<file path="src/rtl/fpu_arb_pkg.sv">
// Shared types for the fpu_add arbiter: data width, requester tag, in-flight entry.
package fpu_arb_pkg;

  localparam int FP_W  = 32;
  localparam int TAG_W = 3;   // wide enough for up to 8 requesters

  typedef logic [TAG_W-1:0] tag_t;

  typedef struct packed {
    logic valid;
    tag_t tag;
  } entry_t;

  // Round-robin pointer step: index after cur, wrapping at n.
  function automatic tag_t next_ptr(input tag_t cur, input int n);
    return (int'(cur) >= n - 1) ? tag_t'(0) : tag_t'(cur + tag_t'(1));
  endfunction

endpackage

</file>
<file path="src/rtl/rr_arbiter.sv">
// Round-robin grant: lowest requesting index at or above ptr, wrapping.
// Produces nothing when advance is low.
module rr_arbiter
  import fpu_arb_pkg::*;
#(
  parameter int N = 4
) (
  input  logic [N-1:0] req,
  input  tag_t         ptr,
  input  logic         advance,
  output logic [N-1:0] grant,
  output tag_t         idx,
  output logic         any
);

  logic hit_s;

  // Scan candidates in priority order ptr, ptr+1, ...; first active one wins
  always_comb begin
    grant = '0;
    idx   = '0;
    any   = 1'b0;
    hit_s = 1'b0;
    for (int k = 0; k < N; k++) begin
      for (int j = 0; j < N; j++) begin
        hit_s    = advance && !any && req[j] && (j == ((int'(ptr) + k) % N));
        grant[j] = grant[j] | hit_s;
        idx      = hit_s ? TAG_W'(j) : idx;
        any      = any | hit_s;
      end
    end
  end

endmodule

</file>
<file path="src/rtl/fpu_add_arbiter.sv">
// Shares one pipelined fpu_add among N_REQ requesters. A registered issue stage
// feeds the FPU; a tag pipe of LATENCY stages tracks in-flight ops so the tail
// stage lines up with fpu_z. A held response at the tail freezes everything.
// Optional: FPU_ARB_STATS_EN adds saturating issue/stall counters.
module fpu_add_arbiter
  import fpu_arb_pkg::*;
#(
  parameter int N_REQ   = 4,
  parameter int LATENCY = 3,
  parameter int CNT_W   = 16
) (
  input  logic                    CLK,
  input  logic                    RESET,
  input  logic [N_REQ-1:0]        req_valid,
  output logic [N_REQ-1:0]        req_ready,
  input  logic [N_REQ*FP_W-1:0]   req_a,
  input  logic [N_REQ*FP_W-1:0]   req_b,
  output logic [N_REQ-1:0]        resp_valid,
  input  logic [N_REQ-1:0]        resp_ready,
  output logic [FP_W-1:0]         resp_z,
  output logic                    fpu_en,
  output logic [FP_W-1:0]         fpu_a,
  output logic [FP_W-1:0]         fpu_b,
  input  logic [FP_W-1:0]         fpu_z
`ifdef FPU_ARB_STATS_EN
  ,
  output logic [N_REQ*CNT_W-1:0]  stat_issue_cnt,
  output logic [CNT_W-1:0]        stat_stall_cnt
`endif
);

  entry_t            iss_r;
  entry_t            pipe_r [LATENCY];
  logic [FP_W-1:0]   a_r;
  logic [FP_W-1:0]   b_r;
  tag_t              ptr_r;

  entry_t            tail_s;
  logic              tail_ready_s;
  logic              advance_s;
  logic [N_REQ-1:0]  grant_s;
  tag_t              gidx_s;
  logic              any_s;
  logic [FP_W-1:0]   sel_a_s;
  logic [FP_W-1:0]   sel_b_s;

  assign tail_s = pipe_r[LATENCY-1];

  // Steer the tail result to its owner and look up that owner's ready
  always_comb begin
    tail_ready_s = 1'b0;
    resp_valid   = '0;
    for (int j = 0; j < N_REQ; j++) begin
      resp_valid[j] = tail_s.valid && (tail_s.tag == TAG_W'(j)) && !RESET;
      tail_ready_s  = tail_ready_s | ((tail_s.tag == TAG_W'(j)) && resp_ready[j]);
    end
  end

  assign fpu_en    = !(tail_s.valid && !tail_ready_s);
  assign advance_s = fpu_en;
  assign resp_z    = fpu_z;
  assign fpu_a     = a_r;
  assign fpu_b     = b_r;

  rr_arbiter #(.N(N_REQ)) u_rr (
    .req     (req_valid),
    .ptr     (ptr_r),
    .advance (advance_s && !RESET),
    .grant   (grant_s),
    .idx     (gidx_s),
    .any     (any_s)
  );

  assign req_ready = grant_s;

  // Select the granted requester's operand pair (grant is one-hot or zero)
  always_comb begin
    sel_a_s = '0;
    sel_b_s = '0;
    for (int j = 0; j < N_REQ; j++) begin
      sel_a_s = sel_a_s | ({FP_W{grant_s[j]}} & req_a[j*FP_W +: FP_W]);
      sel_b_s = sel_b_s | ({FP_W{grant_s[j]}} & req_b[j*FP_W +: FP_W]);
    end
  end

  // Issue register, tag pipe and RR pointer; all hold while the FPU is frozen
  always_ff @(posedge CLK) begin
    if (RESET) begin
      iss_r <= '0;
      a_r   <= '0;
      b_r   <= '0;
      ptr_r <= '0;
      for (int i = 0; i < LATENCY; i++) begin
        pipe_r[i] <= '0;
      end
    end else if (advance_s) begin
      iss_r.valid <= any_s;
      iss_r.tag   <= gidx_s;
      if (any_s) begin
        a_r   <= sel_a_s;
        b_r   <= sel_b_s;
        ptr_r <= next_ptr(gidx_s, N_REQ);
      end
      pipe_r[0] <= iss_r;
      for (int i = 1; i < LATENCY; i++) begin
        pipe_r[i] <= pipe_r[i-1];
      end
    end
  end

`ifdef FPU_ARB_STATS_EN
  logic [CNT_W-1:0] issue_cnt_r [N_REQ];
  logic [CNT_W-1:0] stall_cnt_r;

  // Saturating per-requester accept counters and frozen-cycle counter
  always_ff @(posedge CLK) begin
    if (RESET) begin
      stall_cnt_r <= '0;
      for (int j = 0; j < N_REQ; j++) begin
        issue_cnt_r[j] <= '0;
      end
    end else begin
      for (int j = 0; j < N_REQ; j++) begin
        if (grant_s[j] && (issue_cnt_r[j] != {CNT_W{1'b1}})) begin
          issue_cnt_r[j] <= issue_cnt_r[j] + CNT_W'(1);
        end
      end
      if (!fpu_en && (stall_cnt_r != {CNT_W{1'b1}})) begin
        stall_cnt_r <= stall_cnt_r + CNT_W'(1);
      end
    end
  end

  // Flatten the counter array onto the output bus
  always_comb begin
    stat_issue_cnt = '0;
    for (int j = 0; j < N_REQ; j++) begin
      stat_issue_cnt[j*CNT_W +: CNT_W] = issue_cnt_r[j];
    end
  end

  assign stat_stall_cnt = stall_cnt_r;
`endif

endmodule

</file>
<file path="config.mk">
export PLATFORM = ihp-sg13g2
export DESIGN_NAME = fpu_add_arbiter
export DESIGN_NICKNAME = d
export VERILOG_FILES = /design/src/rtl/fpu_arb_pkg.sv /design/src/rtl/rr_arbiter.sv /design/src/rtl/fpu_add_arbiter.sv
export SDC_FILE = /design/constraint.sdc
export NUM_CORES = 1
export LEC_CHECK = 0
export CELL_PAD_IN_SITES_DETAIL_PLACEMENT = 0
export CELL_PAD_IN_SITES_GLOBAL_PLACEMENT = 2
export CORE_MARGIN = 24
export CORE_UTILIZATION = 32
export DETAILED_ROUTE_END_ITERATION = 10
export DONT_BUFFER_PORTS = 1
export GPL_TIMING_DRIVEN = 0
export PLACE_DENSITY = 0.85
export SLEW_MARGIN = 40
export SYNTH_ARGS = -nofsm -noshare
export SYNTH_HDL_FRONTEND = slang
export SYNTH_SLANG_ARGS = --single-unit
</file>
<file path="constraint.sdc">
create_clock -name CLK -period 1.3 [get_ports CLK]
set_clock_uncertainty 0.1 [all_clocks]
set_input_delay 0.195 -clock CLK [delete_from_list [all_inputs] [get_ports CLK]]
set_output_delay 0.195 -clock CLK [all_outputs]
set_load 0.03 [all_outputs]
</file>
[After elaboration in Yosys (flattened, before gate mapping)]
Memories as Yosys holds them, arrays and structs flattened.
Cells that the tools add are included.
Storage, ports and cells
  bits in registers: 70
  bits in writable memories: 12
  input bits: 298
  output and inout bits: 105
  logic and storage cells: 189
  memories kept: 1
Cells by class
  $add $sub $neg: 4
  $lt $le $gt $ge: 1
  equality and inequality tests: 15
  mux-type cells: 24
  bitwise gates (word level): 51
  reduce and logical (&&, ||, !) cells: 88
Memory list
  pipe_r: depth 3, bits a word 4, read ports 3, clocked after memory_dff 0, write ports 3, line fpu_add_arbiter.sv:33  | entry_t pipe_r [LATENCY];
Operators with widths (number)
  bitwise AND 32 bit: 8
  OR 32 bit: 6
  zero test 32 bit: 4
  logical AND 1 bit: 61
  2-to-1 mux 3 bit: 14
  OR 1 bit: 33
  == test 3 bit (first input constant): 6
  zero test 1 bit: 18
  2-to-1 mux 4 bit: 3
  == test 2 x 3 -> 1 bit (first input constant): 3
  == test 3 x 2 -> 1 bit (second input constant): 2
  2-to-1 mux 1 bit: 6
  OR reduction 2 bit: 3
  adder 2 x 1 -> 2 bit (second input constant): 2
  adder 2 bit (second input constant): 2
  == test 2 bit (first input constant): 2
  bitwise AND 1 bit (first input constant): 3
  == test 3 x 1 -> 1 bit (second input constant): 1
  greater-or-equal comparator 3 x 2 -> 1 bit (second input constant): 1
  zero test 3 bit: 1
  == test 1 x 2 -> 1 bit (first input constant): 1
  2-to-1 mux 2 bit: 1
  AND reduction 2 bit: 1
  NOT 1 bit: 1

[Longest topological paths before layout]
Gate-level depths: netlist of the first run.
An unclocked memory read counts as a cell.
  depth in word-level cells: 89
  mapped depth: 9
  mapped depth without buffers: 6

[Cells and area by module]
Synthesis of the first run repeated with hierarchy kept, for this count alone.
Second synthesis, totals
  cells, all modules: 619
  area, all modules: 10106.8 um^2
Modules (own cells, without submodules)
  fpu_add_arbiter: times used 1, cells an instance 577, area each 9705.8 um^2
  rr_arbiter: times used 1, cells an instance 42, area each 400.9 um^2

[Least setup slack after synthesis of the first run]
OpenSTA, ideal clock, no wires.
  kind: input to register
  from: input port RESET
  to: register b_r[8] (netlist: fpu_b[8])
  library setup time: 139 ps
  data arrival time: 1066 ps
  data required time: 1061 ps
  slack: -5 ps
  cell stages on the path: 8
  path through: buf_4 > nor2b_2 > nand4_1 > a221oi_1 > buf_2 > buf_2 > a221oi_1 > a221oi_1
Between the ends
  word-level cells in the longest chain between the ends: 81
RTL lines
  start, declared: line fpu_add_arbiter.sv:13  | input logic RESET,
  zero test 1 bit *: line fpu_add_arbiter.sv:68  | .advance (advance_s && !RESET),
  logical AND 1 bit *: line fpu_add_arbiter.sv:68
  logical AND 1 bit (2 in series): line rr_arbiter.sv:26  | hit_s = advance && !any && req[j] && (j == ((int'(ptr) + k) % N));
  zero test 1 bit: line rr_arbiter.sv:26
  logical AND 1 bit (3 in series): line rr_arbiter.sv:26
  OR 1 bit: line rr_arbiter.sv:29  | any = any | hit_s;
  zero test 1 bit: line rr_arbiter.sv:26
  logical AND 1 bit (3 in series): line rr_arbiter.sv:26
  (+57 left out)
  logical AND 1 bit (3 in series): line rr_arbiter.sv:26
  OR 1 bit: line rr_arbiter.sv:29
  zero test 1 bit: line rr_arbiter.sv:26
  logical AND 1 bit (3 in series): line rr_arbiter.sv:26
  OR 1 bit *: line rr_arbiter.sv:27  | grant[j] = grant[j] | hit_s;
  via req_ready[3]: line fpu_add_arbiter.sv:15  | output logic [N_REQ-1:0] req_ready,
  bitwise AND 32 bit *: line fpu_add_arbiter.sv:82  | sel_b_s = sel_b_s | ({FP_W{grant_s[j]}} & req_b[j*FP_W +: FP_W]);
  OR 32 bit *: line fpu_add_arbiter.sv:82
  end signal, assigned: line fpu_add_arbiter.sv:101  | b_r <= sel_b_s;
  end, declared: line fpu_add_arbiter.sv:35  | logic [FP_W-1:0] b_r;
The timed path passes the listed nets; every way through them passes the cells marked *.
A chain may end at the register's enable or synchronous reset.

==> results of run 1 <==
Yosys cell counts, drive strengths merged:
cell type,count,area share
nand2b,4,0.0035
or2,1,0.00087
nor4,2,0.0031
nand3,3,0.0026
nand3b,1,0.0012
nand4,3,0.0031
tiehi,1,0.00070
buf,113,0.10
mux2,2,0.0035
a21o,4,0.0049
and3,4,0.0049
a21oi,12,0.010
and2,69,0.060
a221oi,195,0.27
dfrbpq,78,0.37
nor2,6,0.0042
o21ai,2,0.0017
a22oi,1,0.0010
nor3,68,0.060
nand2,19,0.013
nor2b,7,0.0068
inv,137,0.072
worst min path at each step:
| stage | from | end | slack, ns |
|---|---|---|---|
| finish | req_a[18] | fpu_a[18] | 0.006 |
| global route | req_a[4] | fpu_a[4] | 0.0008 |
| CTS | req_b[44] | fpu_b[12] | 0.00007 |
| detailed placement | pipe_r[0][0] | pipe_r[0][4] | 0.18 |
| global placement | pipe_r[0][0] | pipe_r[0][4] | 0.18 |
| floorplan | pipe_r[0][7] | pipe_r[0][11] | 0.17 |
flip-flops by register name, indices dropped and copies added, names as in the netlist:
name / count
ptr_r: 2
pipe_r: 9
fpu_b: 32
fpu_a: 32
iss_r: 3
cells by family (layout without fill, tap and decap cells):
logic type | Yosys count | in the layout | synth area share
muxes | 2 | 2 | 0.00349
AOI/OAI and AO/OA | 214 | 214 | 0.291
buffers and inverters | 250 | 540 | 0.173
DFF | 78 | 78 | 0.368
and+or+nand+nor | 187 | 187 | 0.164
other | 1 | 78 | 0.000699
stage by stage:
stage / instances / hold WS [ns] / TNS, ns
finish: 1099 / 0.00580 / -17.27
global route: 1099 / 0.000825 / -23.99
CTS: 1054 / 0.0000731 / -20.68
detailed placement: 884 / 0.177 / -59.09
global placement: 809 / 0.182 / -17.86
floorplan: 809 / 0.170 / 0
timing repair:
item                                    in CTS  in global routing
pin swaps                                   86                 77
hold buffers                                99                 17
resized for setup                          250                 80
endpoints found under the setup margin      84                 84
hold endpoints to repair                    56                 12
setup buffers                               64                 44
area by class of cell:
cell class	instances	area share
Buffer	101	0.0876
Clock buffer	17	0.0431
Inverter	137	0.0438
Timing Repair Buffer	283	0.290
Clock inverter	2	0.000626
Tie cell	78	0.0326
Sequential cell	78	0.220
Multi-Input combinational cell	403	0.282
per-layer routing:
metal   global-route usage  vias to the layer above  routed length (microns)
Metal5                   0                        -                       51
Metal4             0.00186                        8                     1880
Metal3               0.180                      326                    20300
Metal2               0.250                     3460                    21400
Metal1                   -                     3421                        -
report_power, final:
part / total (W) / switching (W) / internal [W]
logic: 0.00182 / 0.000822 / 0.00100
registers: 0.00381 / 0.000311 / 0.00350
clock network: 0.00271 / 0.000860 / 0.00185
total: 0.00835 / 0.00199 / 0.00635
worst max-delay path, cell delays in order (launching register included):
cell	delay [ns]
sg13g2_dfrbpq_2	0.20
sg13g2_nand2b_1	0.12
sg13g2_and3_2	0.12
sg13g2_buf_2	0.08
sg13g2_nor4_2	0.17
sg13g2_buf_8	0.13
sg13g2_buf_16	0.09
sg13g2_buf_16	0.08
sg13g2_buf_16	0.06
sg13g2_buf_16	0.07
sg13g2_a221oi_1	0.08
sg13g2_a221oi_1	0.19
==> flow_results.xml, run 1 <==
<?xml version="1.0" encoding="UTF-8"?>
<metrics>
  <group name="timing">
    <metric name="final_max_slew_viol_count" unit="">0</metric>
    <metric name="finalHoldViolCount" unit="">0</metric>
    <metric name="final_critical_path_setup_slack" unit="ns">-0.348</metric>
    <metric name="fmax" unit="MHz">607</metric>
    <metric name="unrepaired_setup_endpoints_after_global_routing" unit="">yes</metric>
    <metric name="finalCritPeriodShare" unit="">1.27</metric>
    <metric name="slew_headroom" unit="">0.900</metric>
    <metric name="drv_fanout" unit="">1</metric>
    <metric name="setup_viol" unit="">74</metric>
    <metric name="clock_period_minus_final_worst_setup_slack" unit="ns">1.65</metric>
    <metric name="tightestPinTransition" unit="ns">0.251</metric>
  </group>
  <group name="placement">
    <metric name="port_buffers" unit="">0</metric>
    <metric name="dp.final_hpwl" unit="mm">33.9</metric>
    <metric name="pre_cts_slack" unit="ns">-1.04</metric>
    <metric name="placedInstanceArea" unit="sq um">11500</metric>
    <metric name="finalWeightedCongestion" unit="">0.642</metric>
  </group>
  <group name="worst_setup_path">
    <metric name="timing.critical_path.fanout_max" unit="">8</metric>
    <metric name="path_class" unit="">flip-flop to flip-flop</metric>
    <metric name="worstPathArrival" unit="ns">1.70</metric>
    <metric name="startpoint_of_the_lowest_slack_register_to_register_path" unit="">pipe_r[0][9]</metric>
    <metric name="worst-endpoint-required" unit="ns">1.35</metric>
    <metric name="start_kind" unit="">flip-flop</metric>
    <metric name="setup.reg_to_reg.worst_slack" unit="ns">-0.35</metric>
    <metric name="critPathCapture" unit="">fpu_b[22]</metric>
    <metric name="worst_r2r_endpoint" unit="">fpu_b[22]</metric>
    <metric name="register_to_register_path_depth" unit="">11</metric>
    <metric name="worst_setup_path_startpoint" unit="">pipe_r[0][9]</metric>
    <metric name="worst_setup_path_end_kind" unit="">flip-flop</metric>
  </group>
  <group name="finish">
    <metric name="flow.area_growth_from_synthesis" unit="%">67.3</metric>
    <metric name="sequential_cell_area" unit="sq um">3830</metric>
    <metric name="insertedDiodeCount" unit="">0</metric>
    <metric name="layout.cells.most_common_list" unit="">sg13g2_a221oi_1 (195), sg13g2_inv_1 (136), sg13g2_buf_1 (129), sg13g2_dlygate4sd3_1 (116), sg13g2_tiehi (78)</metric>
    <metric name="multi_input_comb_area" unit="sq um">4890</metric>
    <metric name="design_area" unit="sq um">17400</metric>
    <metric name="fillCellCount" unit="">1700</metric>
    <metric name="postLayoutCoreUtil" unit="">0.543</metric>
    <metric name="nNetsFinal" unit="">1397</metric>
    <metric name="fraction_of_layout_cells_with_a_size_suffix_above_1" unit="">0.182</metric>
    <metric name="most_frequent_standard_cell_in_the_layout_excluding_fill_and_tap_cells" unit="">sg13g2_a221oi_1</metric>
  </group>
  <group name="pwr">
    <metric name="powerDensity" unit="nW/um^2">480</metric>
    <metric name="power.ir.vdd_worst" unit="V">0.00392</metric>
    <metric name="p_total" unit="W">0.00835</metric>
    <metric name="cellLeakagePower" unit="nW">1110</metric>
  </group>
  <group name="route">
    <metric name="routed_wire_length_per_instance" unit="microns">39.7</metric>
    <metric name="drtIter0Drc" unit="">660</metric>
    <metric name="drcViolationCount" unit="">0</metric>
    <metric name="final_antenna_net_count" unit="">0</metric>
    <metric name="route.final.wire_length" unit="mm">43.6</metric>
    <metric name="via_per_inst" unit="">6.57</metric>
    <metric name="detailroute.via_count" unit="">7215</metric>
    <metric name="drtPass1Iterations" unit="">5</metric>
  </group>
  <group name="floorplanning">
    <metric name="starting_density_of_the_core" unit="">0.325</metric>
    <metric name="floorplan.rows" unit="">47</metric>
    <metric name="die_y" unit="microns">228</metric>
    <metric name="ioPinCount" unit="">403</metric>
    <metric name="die-area" unit="sq um">52100</metric>
    <metric name="placeableCoreArea" unit="sq um">32000</metric>
    <metric name="die_width" unit="microns">228</metric>
    <metric name="taps" unit="">0</metric>
  </group>
  <group name="synthesis">
    <metric name="netlist_instances" unit="">732</metric>
    <metric name="synth_seq_area_share" unit="">0.368</metric>
    <metric name="syn_area" unit="sq um">10400</metric>
    <metric name="yosysWarnings" unit="">1</metric>
    <metric name="synthDistinctLibCells" unit="">29</metric>
    <metric name="postSynthRegisterBits" unit="">78</metric>
    <metric name="postSynthAreaPerCell" unit="sq um">14.2</metric>
  </group>
  <group name="clock_tree">
    <metric name="cts.sinks" unit="">78</metric>
    <metric name="clk_latency" unit="ns">0.31</metric>
    <metric name="cts.root.buffer_cell" unit="">sg13g2_buf_8</metric>
    <metric name="path_clk_slew" unit="ns">0.03</metric>
    <metric name="cts.path.max_buffers" unit="">2</metric>
    <metric name="clock_tree.htree_level_count" unit="">4</metric>
    <metric name="cts_tree" unit="">done</metric>
    <metric name="cts-buffers-inserted" unit="">17</metric>
  </group>
  <group name="run_status">
    <metric name="status" unit="">complete, but fails checks</metric>
    <metric name="violations" unit="">max-fanout violations, negative setup slack</metric>
  </group>
  <group name="grt">
    <metric name="grt_usage" unit="">0.106</metric>
    <metric name="grt_first_pass_wirelength" unit="mm">60.4</metric>
    <metric name="grt_antenna_before_repair" unit="">0</metric>
    <metric name="grt.overflow.total" unit="">0</metric>
    <metric name="grt_start_max_net_pins" unit="">17</metric>
    <metric name="number_of_global_route_vias_before_repair" unit="">7153</metric>
  </group>
  <group name="flow_run">
    <metric name="cap_viol_max_count" unit="">0</metric>
  </group>
  <group name="worst_hold_path">
    <metric name="hold_path_class" unit="">input pin to flip-flop</metric>
    <metric name="hold_critical_path_depth" unit="">2</metric>
  </group>
</metrics>
No activity file was read; power rests on OpenSTA's default activity.
==> run 2, diff against run 1 <==
--- a/config.mk
+++ b/config.mk
@@ -9,3 +9,2 @@
 export CELL_PAD_IN_SITES_GLOBAL_PLACEMENT = 2
-export CORE_MARGIN = 24
 export CORE_UTILIZATION = 32
@@ -15,2 +14,3 @@
 export PLACE_DENSITY = 0.85
+export RECOVER_POWER = 100
 export SLEW_MARGIN = 40
==> constraint.sdc (replaced) <==
create_clock -name CLK -period 1.3 [get_ports CLK]
set_clock_uncertainty 0.1 [all_clocks]
set_input_delay 0.26 -clock CLK [delete_from_list [all_inputs] [get_ports CLK]]
set_output_delay 0.26 -clock CLK [all_outputs]
set_load 0.03 [all_outputs]
==> run 2 against run 1 <==
- flip-flop and latch count unchanged
- wire length down 12%
- sequential power about the same
- clock power about the same
- the run still ends with max-fanout violations, negative setup slack unresolved
- count of clock-buffer cells in the layout unchanged
- maximum frequency down 3.4%
- setup slack worse by 0.057 ns
- critical path type is now flip-flop to primary output
- via count down 10%
==> flow_results.xml, run 2 (synthesis gave the netlist of run 1 again) <==
<?xml version="1.0" encoding="UTF-8"?>
<metrics>
  <group name="run_status">
    <metric name="status" unit="">complete, but fails checks</metric>
    <metric name="violations" unit="">max-fanout violations, negative setup slack</metric>
  </group>
  <group name="floorplanning">
    <metric name="die_width" unit="microns">215</metric>
    <metric name="floorplan.rows" unit="">47</metric>
    <metric name="placeableCoreArea" unit="sq um">31900</metric>
    <metric name="ioPinCount" unit="">403</metric>
    <metric name="die_y" unit="microns">215</metric>
    <metric name="die-area" unit="sq um">46300</metric>
    <metric name="taps" unit="">0</metric>
    <metric name="starting_density_of_the_core" unit="">0.326</metric>
  </group>
  <group name="worst_setup_path">
    <metric name="timing.critical_path.fanout_max" unit="">8</metric>
    <metric name="timing.critical_path.cells" unit="">buf_8, buf_16, a21o_1, a221oi_1, buf_2, buf_2, buf_4, and2_2</metric>
    <metric name="cp_slowest_stage_delay" unit="ns">0.18</metric>
    <metric name="cp.buffers_inverters" unit="">5</metric>
    <metric name="path_class" unit="">flip-flop to primary output</metric>
    <metric name="crit_family" unit="">buffers and inverters</metric>
    <metric name="worst_setup_path_end_kind" unit="">primary output</metric>
    <metric name="timing.critical_path.slowest_stage_cell" unit="">sg13g2_dfrbpq_2</metric>
    <metric name="worstPathArrival" unit="ns">1.35</metric>
    <metric name="start_kind" unit="">flip-flop</metric>
    <metric name="setup.reg_to_reg.worst_slack" unit="ns">-0.41</metric>
    <metric name="worst-endpoint-required" unit="ns">0.94</metric>
    <metric name="critical-path-top-cell-by-count" unit="">sg13g2_buf_2</metric>
  </group>
  <group name="finish">
    <metric name="most_frequent_standard_cell_in_the_layout_excluding_fill_and_tap_cells" unit="">sg13g2_a221oi_1</metric>
    <metric name="flow.area_growth_from_synthesis" unit="%">44.7</metric>
    <metric name="insertedDiodeCount" unit="">0</metric>
    <metric name="nNetsFinal" unit="">1270</metric>
    <metric name="fraction_of_layout_cells_with_a_size_suffix_above_1" unit="">0.201</metric>
    <metric name="layout.cells.most_common_list" unit="">sg13g2_a221oi_1 (195), sg13g2_inv_1 (134), sg13g2_buf_1 (122), sg13g2_tiehi (78), sg13g2_dfrbpq_1 (75)</metric>
  </group>
  <group name="timing">
    <metric name="unrepaired_setup_endpoints_after_global_routing" unit="">yes</metric>
    <metric name="final_setup_tns" unit="ns">-22.79</metric>
    <metric name="slew_headroom" unit="">0.897</metric>
    <metric name="final_max_slew_viol_count" unit="">0</metric>
    <metric name="final_critical_path_setup_slack" unit="ns">-0.405</metric>
    <metric name="setup_viol" unit="">81</metric>
    <metric name="tightestPinTransition" unit="ns">0.257</metric>
    <metric name="fmax" unit="MHz">586</metric>
    <metric name="clock_period_minus_final_worst_setup_slack" unit="ns">1.71</metric>
    <metric name="hold_slack" unit="ns">0.0419</metric>
    <metric name="finalCritPeriodShare" unit="">1.31</metric>
    <metric name="drv_fanout" unit="">1</metric>
    <metric name="finalHoldViolCount" unit="">0</metric>
  </group>
  <group name="grt">
    <metric name="grt_first_pass_wirelength" unit="mm">53.9</metric>
    <metric name="grt_start_max_net_pins" unit="">17</metric>
    <metric name="number_of_global_route_vias_before_repair" unit="">6805</metric>
    <metric name="grt_antenna_before_repair" unit="">0</metric>
    <metric name="grt_usage" unit="">0.106</metric>
    <metric name="grt.overflow.total" unit="">0</metric>
  </group>
  <group name="placement">
    <metric name="dp.final_hpwl" unit="mm">31.6</metric>
    <metric name="finalWeightedCongestion" unit="">0.611</metric>
    <metric name="port_buffers" unit="">0</metric>
  </group>
  <group name="pwr">
    <metric name="power.ir.vdd_worst" unit="V">0.00716</metric>
    <metric name="cellLeakagePower" unit="nW">1180</metric>
    <metric name="powerDensity" unit="nW/um^2">538</metric>
  </group>
  <group name="clock_tree">
    <metric name="cts.sinks" unit="">78</metric>
    <metric name="clk_latency" unit="ns">0.31</metric>
    <metric name="cts_tree" unit="">done</metric>
    <metric name="clock_tree.htree_level_count" unit="">4</metric>
    <metric name="path_clk_slew" unit="ns">0.03</metric>
    <metric name="cts-buffers-inserted" unit="">17</metric>
    <metric name="cts.path.max_buffers" unit="">2</metric>
    <metric name="cts.root.buffer_cell" unit="">sg13g2_buf_8</metric>
  </group>
  <group name="route">
    <metric name="drtIter0Drc" unit="">399</metric>
    <metric name="final_antenna_net_count" unit="">0</metric>
    <metric name="detailroute.via_count" unit="">6465</metric>
    <metric name="routed_wire_length_per_instance" unit="microns">39.4</metric>
    <metric name="via_per_inst" unit="">6.65</metric>
    <metric name="route.final.wire_length" unit="mm">38.3</metric>
    <metric name="drcViolationCount" unit="">0</metric>
    <metric name="drtPass1Iterations" unit="">4</metric>
  </group>
  <group name="flow_run">
    <metric name="cap_viol_max_count" unit="">0</metric>
  </group>
  <group name="worst_hold_path">
    <metric name="hold_path_class" unit="">input pin to flip-flop</metric>
  </group>
</metrics>
-- run 2: worst paths after layout --
kind | to | startpoint | cells after the start
hold reg to reg | pipe_r[0][5] | pipe_r[0][1] | 2
hold / removal | fpu_b[9] | req_b[9] | 2
setup / recovery | req_ready[1] | ptr_r[1] | 8
setup reg to reg | pipe_r[0][9] | pipe_r[0][9] | 19
-- run 2: cell type report --
class | instances | area [sq um]
tie | 78 | 566
inverter | 137 | 766
clock buffer | 17 | 749
clock inverter | 2 | 10.9
multi-input combinational | 403 | 4890
fill | 1936 | 16900
sequential | 78 | 3830
buffer | 109 | 1700
timing repair buffer | 148 | 2510
-- run 2: report_power, final --
group	switching (W)	internal, W	total (W)
clock network	0.000854	0.00185	0.00270
registers	0.000304	0.00350	0.00381
logic	0.000755	0.000819	0.00157
total	0.00191	0.00617	0.00808
-- run 2: per-stage QoR --
step | setup slack, ns | total power [W] | util | cell area [sq um] | cells
floorplan | -0.0233 | 0.00455 | - | 11200 | 809
global placement | -0.324 | 0.00485 | 0.350 | 11200 | 809
detailed placement | -1.11 | 0.00494 | 0.367 | 11700 | 884
CTS | -0.514 | 0.00804 | 0.456 | 14500 | 963
global route | -0.512 | 0.00839 | 0.471 | 15000 | 972
finish | -0.405 | 0.00808 | 0.471 | 15000 | 972
-- run 2: timing repair --
item,CTS,global route
setup buffers,68,29
hold buffers,0,0
endpoints found under the setup margin,84,87
resized for setup,224,50
pin swaps,61,48
-- run 2: per-layer routing --
| layer | wire [microns] | share of wire | global-route usage |
|---|---|---|---|
| Metal5 | 37 | 0.00097 | 0 |
| Metal4 | 1330 | 0.035 | 0.00486 |
| Metal3 | 17600 | 0.46 | 0.172 |
| Metal2 | 19200 | 0.50 | 0.254 |
==> run 3, diff against run 2 <==
CELL_PAD_IN_SITES_DETAIL_PLACEMENT = 2   (was 0)
==> run 3 against run 2 <==
- the run still ends with max-fanout violations, negative setup slack unresolved
- sequential share of layout area decreased by 0.81 points
- hold slack improved by 0.018 ns
- setup slack got worse by 0.071 ns
- critical path depth grew 2
- flip-flop and latch count stayed put
- sequential power about the same
- first-iteration DRC count rose by 23%
- largest power group unchanged
- core utilization is 1.6 points higher
- wire length up 19%
- maximum frequency is 4.0% lower
- die area unchanged
==> flow_results.xml, run 3 (synthesis gave the netlist of run 1 again) <==
<?xml version="1.0" encoding="UTF-8"?>
<metrics>
  <group name="run_status">
    <metric name="status" unit="">complete, but fails checks</metric>
    <metric name="violations" unit="">max-fanout violations, negative setup slack</metric>
  </group>
  <group name="worst_setup_path">
    <metric name="timing.critical_path.cells" unit="">nand2b_1, buf_2, and2_1, a221oi_1, buf_4, buf_8, buf_16, buf_8, a221oi_1, a221oi_1</metric>
    <metric name="cp_slowest_stage_delay" unit="ns">0.24</metric>
    <metric name="setup.reg_to_reg.worst_slack" unit="ns">-0.48</metric>
    <metric name="timing.critical_path.slowest_stage_cell" unit="">sg13g2_a221oi_1</metric>
    <metric name="cp.buffers_inverters" unit="">5</metric>
    <metric name="worstPathArrival" unit="ns">1.82</metric>
    <metric name="worst_r2r_endpoint" unit="">fpu_b[14]</metric>
    <metric name="startpoint_of_the_lowest_slack_register_to_register_path" unit="">pipe_r[0][9]</metric>
    <metric name="timing.critical_path.fanout_max" unit="">6</metric>
    <metric name="path_class" unit="">flip-flop to flip-flop</metric>
    <metric name="critical_path_depth" unit="">10</metric>
    <metric name="crit_family" unit="">compound AO/OA/AOI/OAI gates</metric>
    <metric name="register_to_register_path_depth" unit="">10</metric>
    <metric name="critical-path-top-cell-by-count" unit="">sg13g2_a221oi_1</metric>
    <metric name="start_kind" unit="">flip-flop</metric>
    <metric name="worst-endpoint-required" unit="ns">1.34</metric>
    <metric name="worst_setup_path_end_kind" unit="">flip-flop</metric>
  </group>
  <group name="clock_tree">
    <metric name="cts_hold_buffers" unit="">0</metric>
    <metric name="cts-buffers-inserted" unit="">17</metric>
    <metric name="clk_latency" unit="ns">0.30</metric>
    <metric name="clock_tree.htree_level_count" unit="">4</metric>
    <metric name="cts.path.max_buffers" unit="">2</metric>
    <metric name="path_clk_slew" unit="ns">0.03</metric>
    <metric name="cts_tree" unit="">done</metric>
    <metric name="cts.sinks" unit="">78</metric>
    <metric name="cts.root.buffer_cell" unit="">sg13g2_buf_8</metric>
  </group>
  <group name="grt">
    <metric name="number_of_global_route_vias_before_repair" unit="">7189</metric>
    <metric name="grt_first_pass_wirelength" unit="mm">63.6</metric>
    <metric name="grt_antenna_before_repair" unit="">0</metric>
    <metric name="grt.overflow.total" unit="">0</metric>
    <metric name="grt_start_max_net_pins" unit="">17</metric>
    <metric name="grt_usage" unit="">0.126</metric>
  </group>
  <group name="route">
    <metric name="route.final.wire_length" unit="mm">45.7</metric>
    <metric name="via_per_inst" unit="">7.06</metric>
    <metric name="drcViolationCount" unit="">0</metric>
    <metric name="drtPass1Iterations" unit="">5</metric>
    <metric name="final_antenna_net_count" unit="">0</metric>
    <metric name="detailroute.via_count" unit="">6864</metric>
    <metric name="routed_wire_length_per_instance" unit="microns">47.0</metric>
    <metric name="drtIter0Drc" unit="">492</metric>
  </group>
  <group name="floorplanning">
    <metric name="die_width" unit="microns">215</metric>
    <metric name="die_y" unit="microns">215</metric>
    <metric name="placeableCoreArea" unit="sq um">31900</metric>
    <metric name="taps" unit="">0</metric>
    <metric name="ioPinCount" unit="">403</metric>
    <metric name="starting_density_of_the_core" unit="">0.326</metric>
    <metric name="floorplan.rows" unit="">47</metric>
    <metric name="die-area" unit="sq um">46300</metric>
  </group>
  <group name="worst_hold_path">
    <metric name="hold_critical_path_depth" unit="">2</metric>
    <metric name="timing.hold.worst.start" unit="">req_a[7]</metric>
    <metric name="hold-path-endpoint" unit="">fpu_a[7]</metric>
    <metric name="hold_path_class" unit="">input pin to flip-flop</metric>
  </group>
  <group name="timing">
    <metric name="final_max_slew_viol_count" unit="">0</metric>
    <metric name="drv_fanout" unit="">1</metric>
    <metric name="tightestPinTransition" unit="ns">0.284</metric>
    <metric name="hold_slack" unit="ns">0.0601</metric>
    <metric name="finalHoldViolCount" unit="">0</metric>
    <metric name="clock_period_minus_final_worst_setup_slack" unit="ns">1.78</metric>
    <metric name="finalCritPeriodShare" unit="">1.37</metric>
    <metric name="fmax" unit="MHz">563</metric>
    <metric name="setup_viol" unit="">83</metric>
    <metric name="slew_headroom" unit="">0.887</metric>
    <metric name="unrepaired_setup_endpoints_after_global_routing" unit="">yes</metric>
    <metric name="final_critical_path_setup_slack" unit="ns">-0.476</metric>
  </group>
  <group name="pwr">
    <metric name="cellLeakagePower" unit="nW">1160</metric>
    <metric name="power.ir.vdd_worst" unit="V">0.00690</metric>
    <metric name="powerDensity" unit="nW/um^2">533</metric>
  </group>
  <group name="finish">
    <metric name="design_area" unit="sq um">15500</metric>
    <metric name="fraction_of_layout_cells_with_a_size_suffix_above_1" unit="">0.228</metric>
    <metric name="most_frequent_standard_cell_in_the_layout_excluding_fill_and_tap_cells" unit="">sg13g2_a221oi_1</metric>
    <metric name="fillCellCount" unit="">2012</metric>
    <metric name="insertedDiodeCount" unit="">0</metric>
    <metric name="nNetsFinal" unit="">1270</metric>
    <metric name="sequential_cell_area" unit="sq um">3830</metric>
    <metric name="layout.cells.most_common_list" unit="">sg13g2_a221oi_1 (195), sg13g2_inv_1 (135), sg13g2_buf_1 (104), sg13g2_tiehi (78), sg13g2_dfrbpq_1 (74)</metric>
    <metric name="multi_input_comb_area" unit="sq um">4920</metric>
    <metric name="flow.area_growth_from_synthesis" unit="%">49.5</metric>
  </group>
  <group name="placement">
    <metric name="placedInstanceArea" unit="sq um">11700</metric>
    <metric name="port_buffers" unit="">0</metric>
    <metric name="dp.final_hpwl" unit="mm">34.4</metric>
    <metric name="finalWeightedCongestion" unit="">0.611</metric>
  </group>
  <group name="flow_run">
    <metric name="cap_viol_max_count" unit="">0</metric>
  </group>
</metrics>
==> run 3: cell types whose count changed in the layout (fill, tap and decap cells not counted), moves of 3 or more <==
cell            previous run  this run
sg13g2_buf_1             122       104
sg13g2_a21oi_2             6        10
sg13g2_buf_16             55        60
sg13g2_buf_2              34        31
sg13g2_nor3_1             62        65
sg13g2_nor3_2              6         3
sg13g2_buf_8              40        59
sg13g2_a21oi_1             6         2
sg13g2_buf_4              23        20
sg13g2_nand2_1             9         3
sg13g2_nand2_2            10        16
==> run 3: worst max path at each step <==
| stage | from | to | slack (ns) |
|---|---|---|---|
| 2_1_floorplan | RESET | fpu_a[30] | -0.02 |
| 3_3_place_gp | pipe_r[0][9] | fpu_a[16] | -0.32 |
| 3_5_place_dp | RESET | fpu_a[28] | -1.14 |
| 4_1_cts | pipe_r[0][9] | req_ready[0] | -0.50 |
| 5_1_grt | pipe_r[0][9] | fpu_en | -0.54 |
| 6_report | pipe_r[0][9] | fpu_b[14] | -0.48 |
==> run 3: repair_timing <==
item / CTS / global route
setup endpoints to repair: 84 / 87
setup buffers: 111 / 23
gates resized for setup: 281 / 62
pin swaps: 95 / 51
==> run 3: stage by stage <==
stage | setup slack, ns | total power, W | cells | setup TNS, ns | util
after floorplan | -0.0233 | 0.00455 | 809 | -0.522 | -
after global placement | -0.324 | 0.00485 | 809 | -19.83 | 0.350
after detailed placement | -1.14 | 0.00497 | 884 | -62.78 | 0.367
after CTS | -0.499 | 0.00815 | 969 | -24.20 | 0.477
after global routing | -0.540 | 0.00854 | 972 | -34.85 | 0.487
final | -0.476 | 0.00827 | 972 | -28.75 | 0.487
==> run 3: report_power, final <==
part / internal (W) / switching, W / total, W
Combinational: 0.000865 / 0.000845 / 0.00171
Clock: 0.00185 / 0.000898 / 0.00275
Sequential: 0.00350 / 0.000313 / 0.00382
Total: 0.00621 / 0.00206 / 0.00827
==> run 3: per-layer routing <==
layer	up-vias	wire, microns	GRT usage
Metal5	-	0	0
Metal4	0	1630	0.00771
Metal3	224	19700	0.192
Metal2	3486	24300	0.317
Metal1	3154	-	-
==> run 3: layout make-up <==
cell class	instances	share of cell area
repair buffers	150	0.186
plain buffers	107	0.116
clock inverters	2	0.000701
tie cells	78	0.0365
flip-flops and latches	78	0.247
inverters	137	0.0492
multi-input cells	403	0.317
clock buffers	17	0.0483
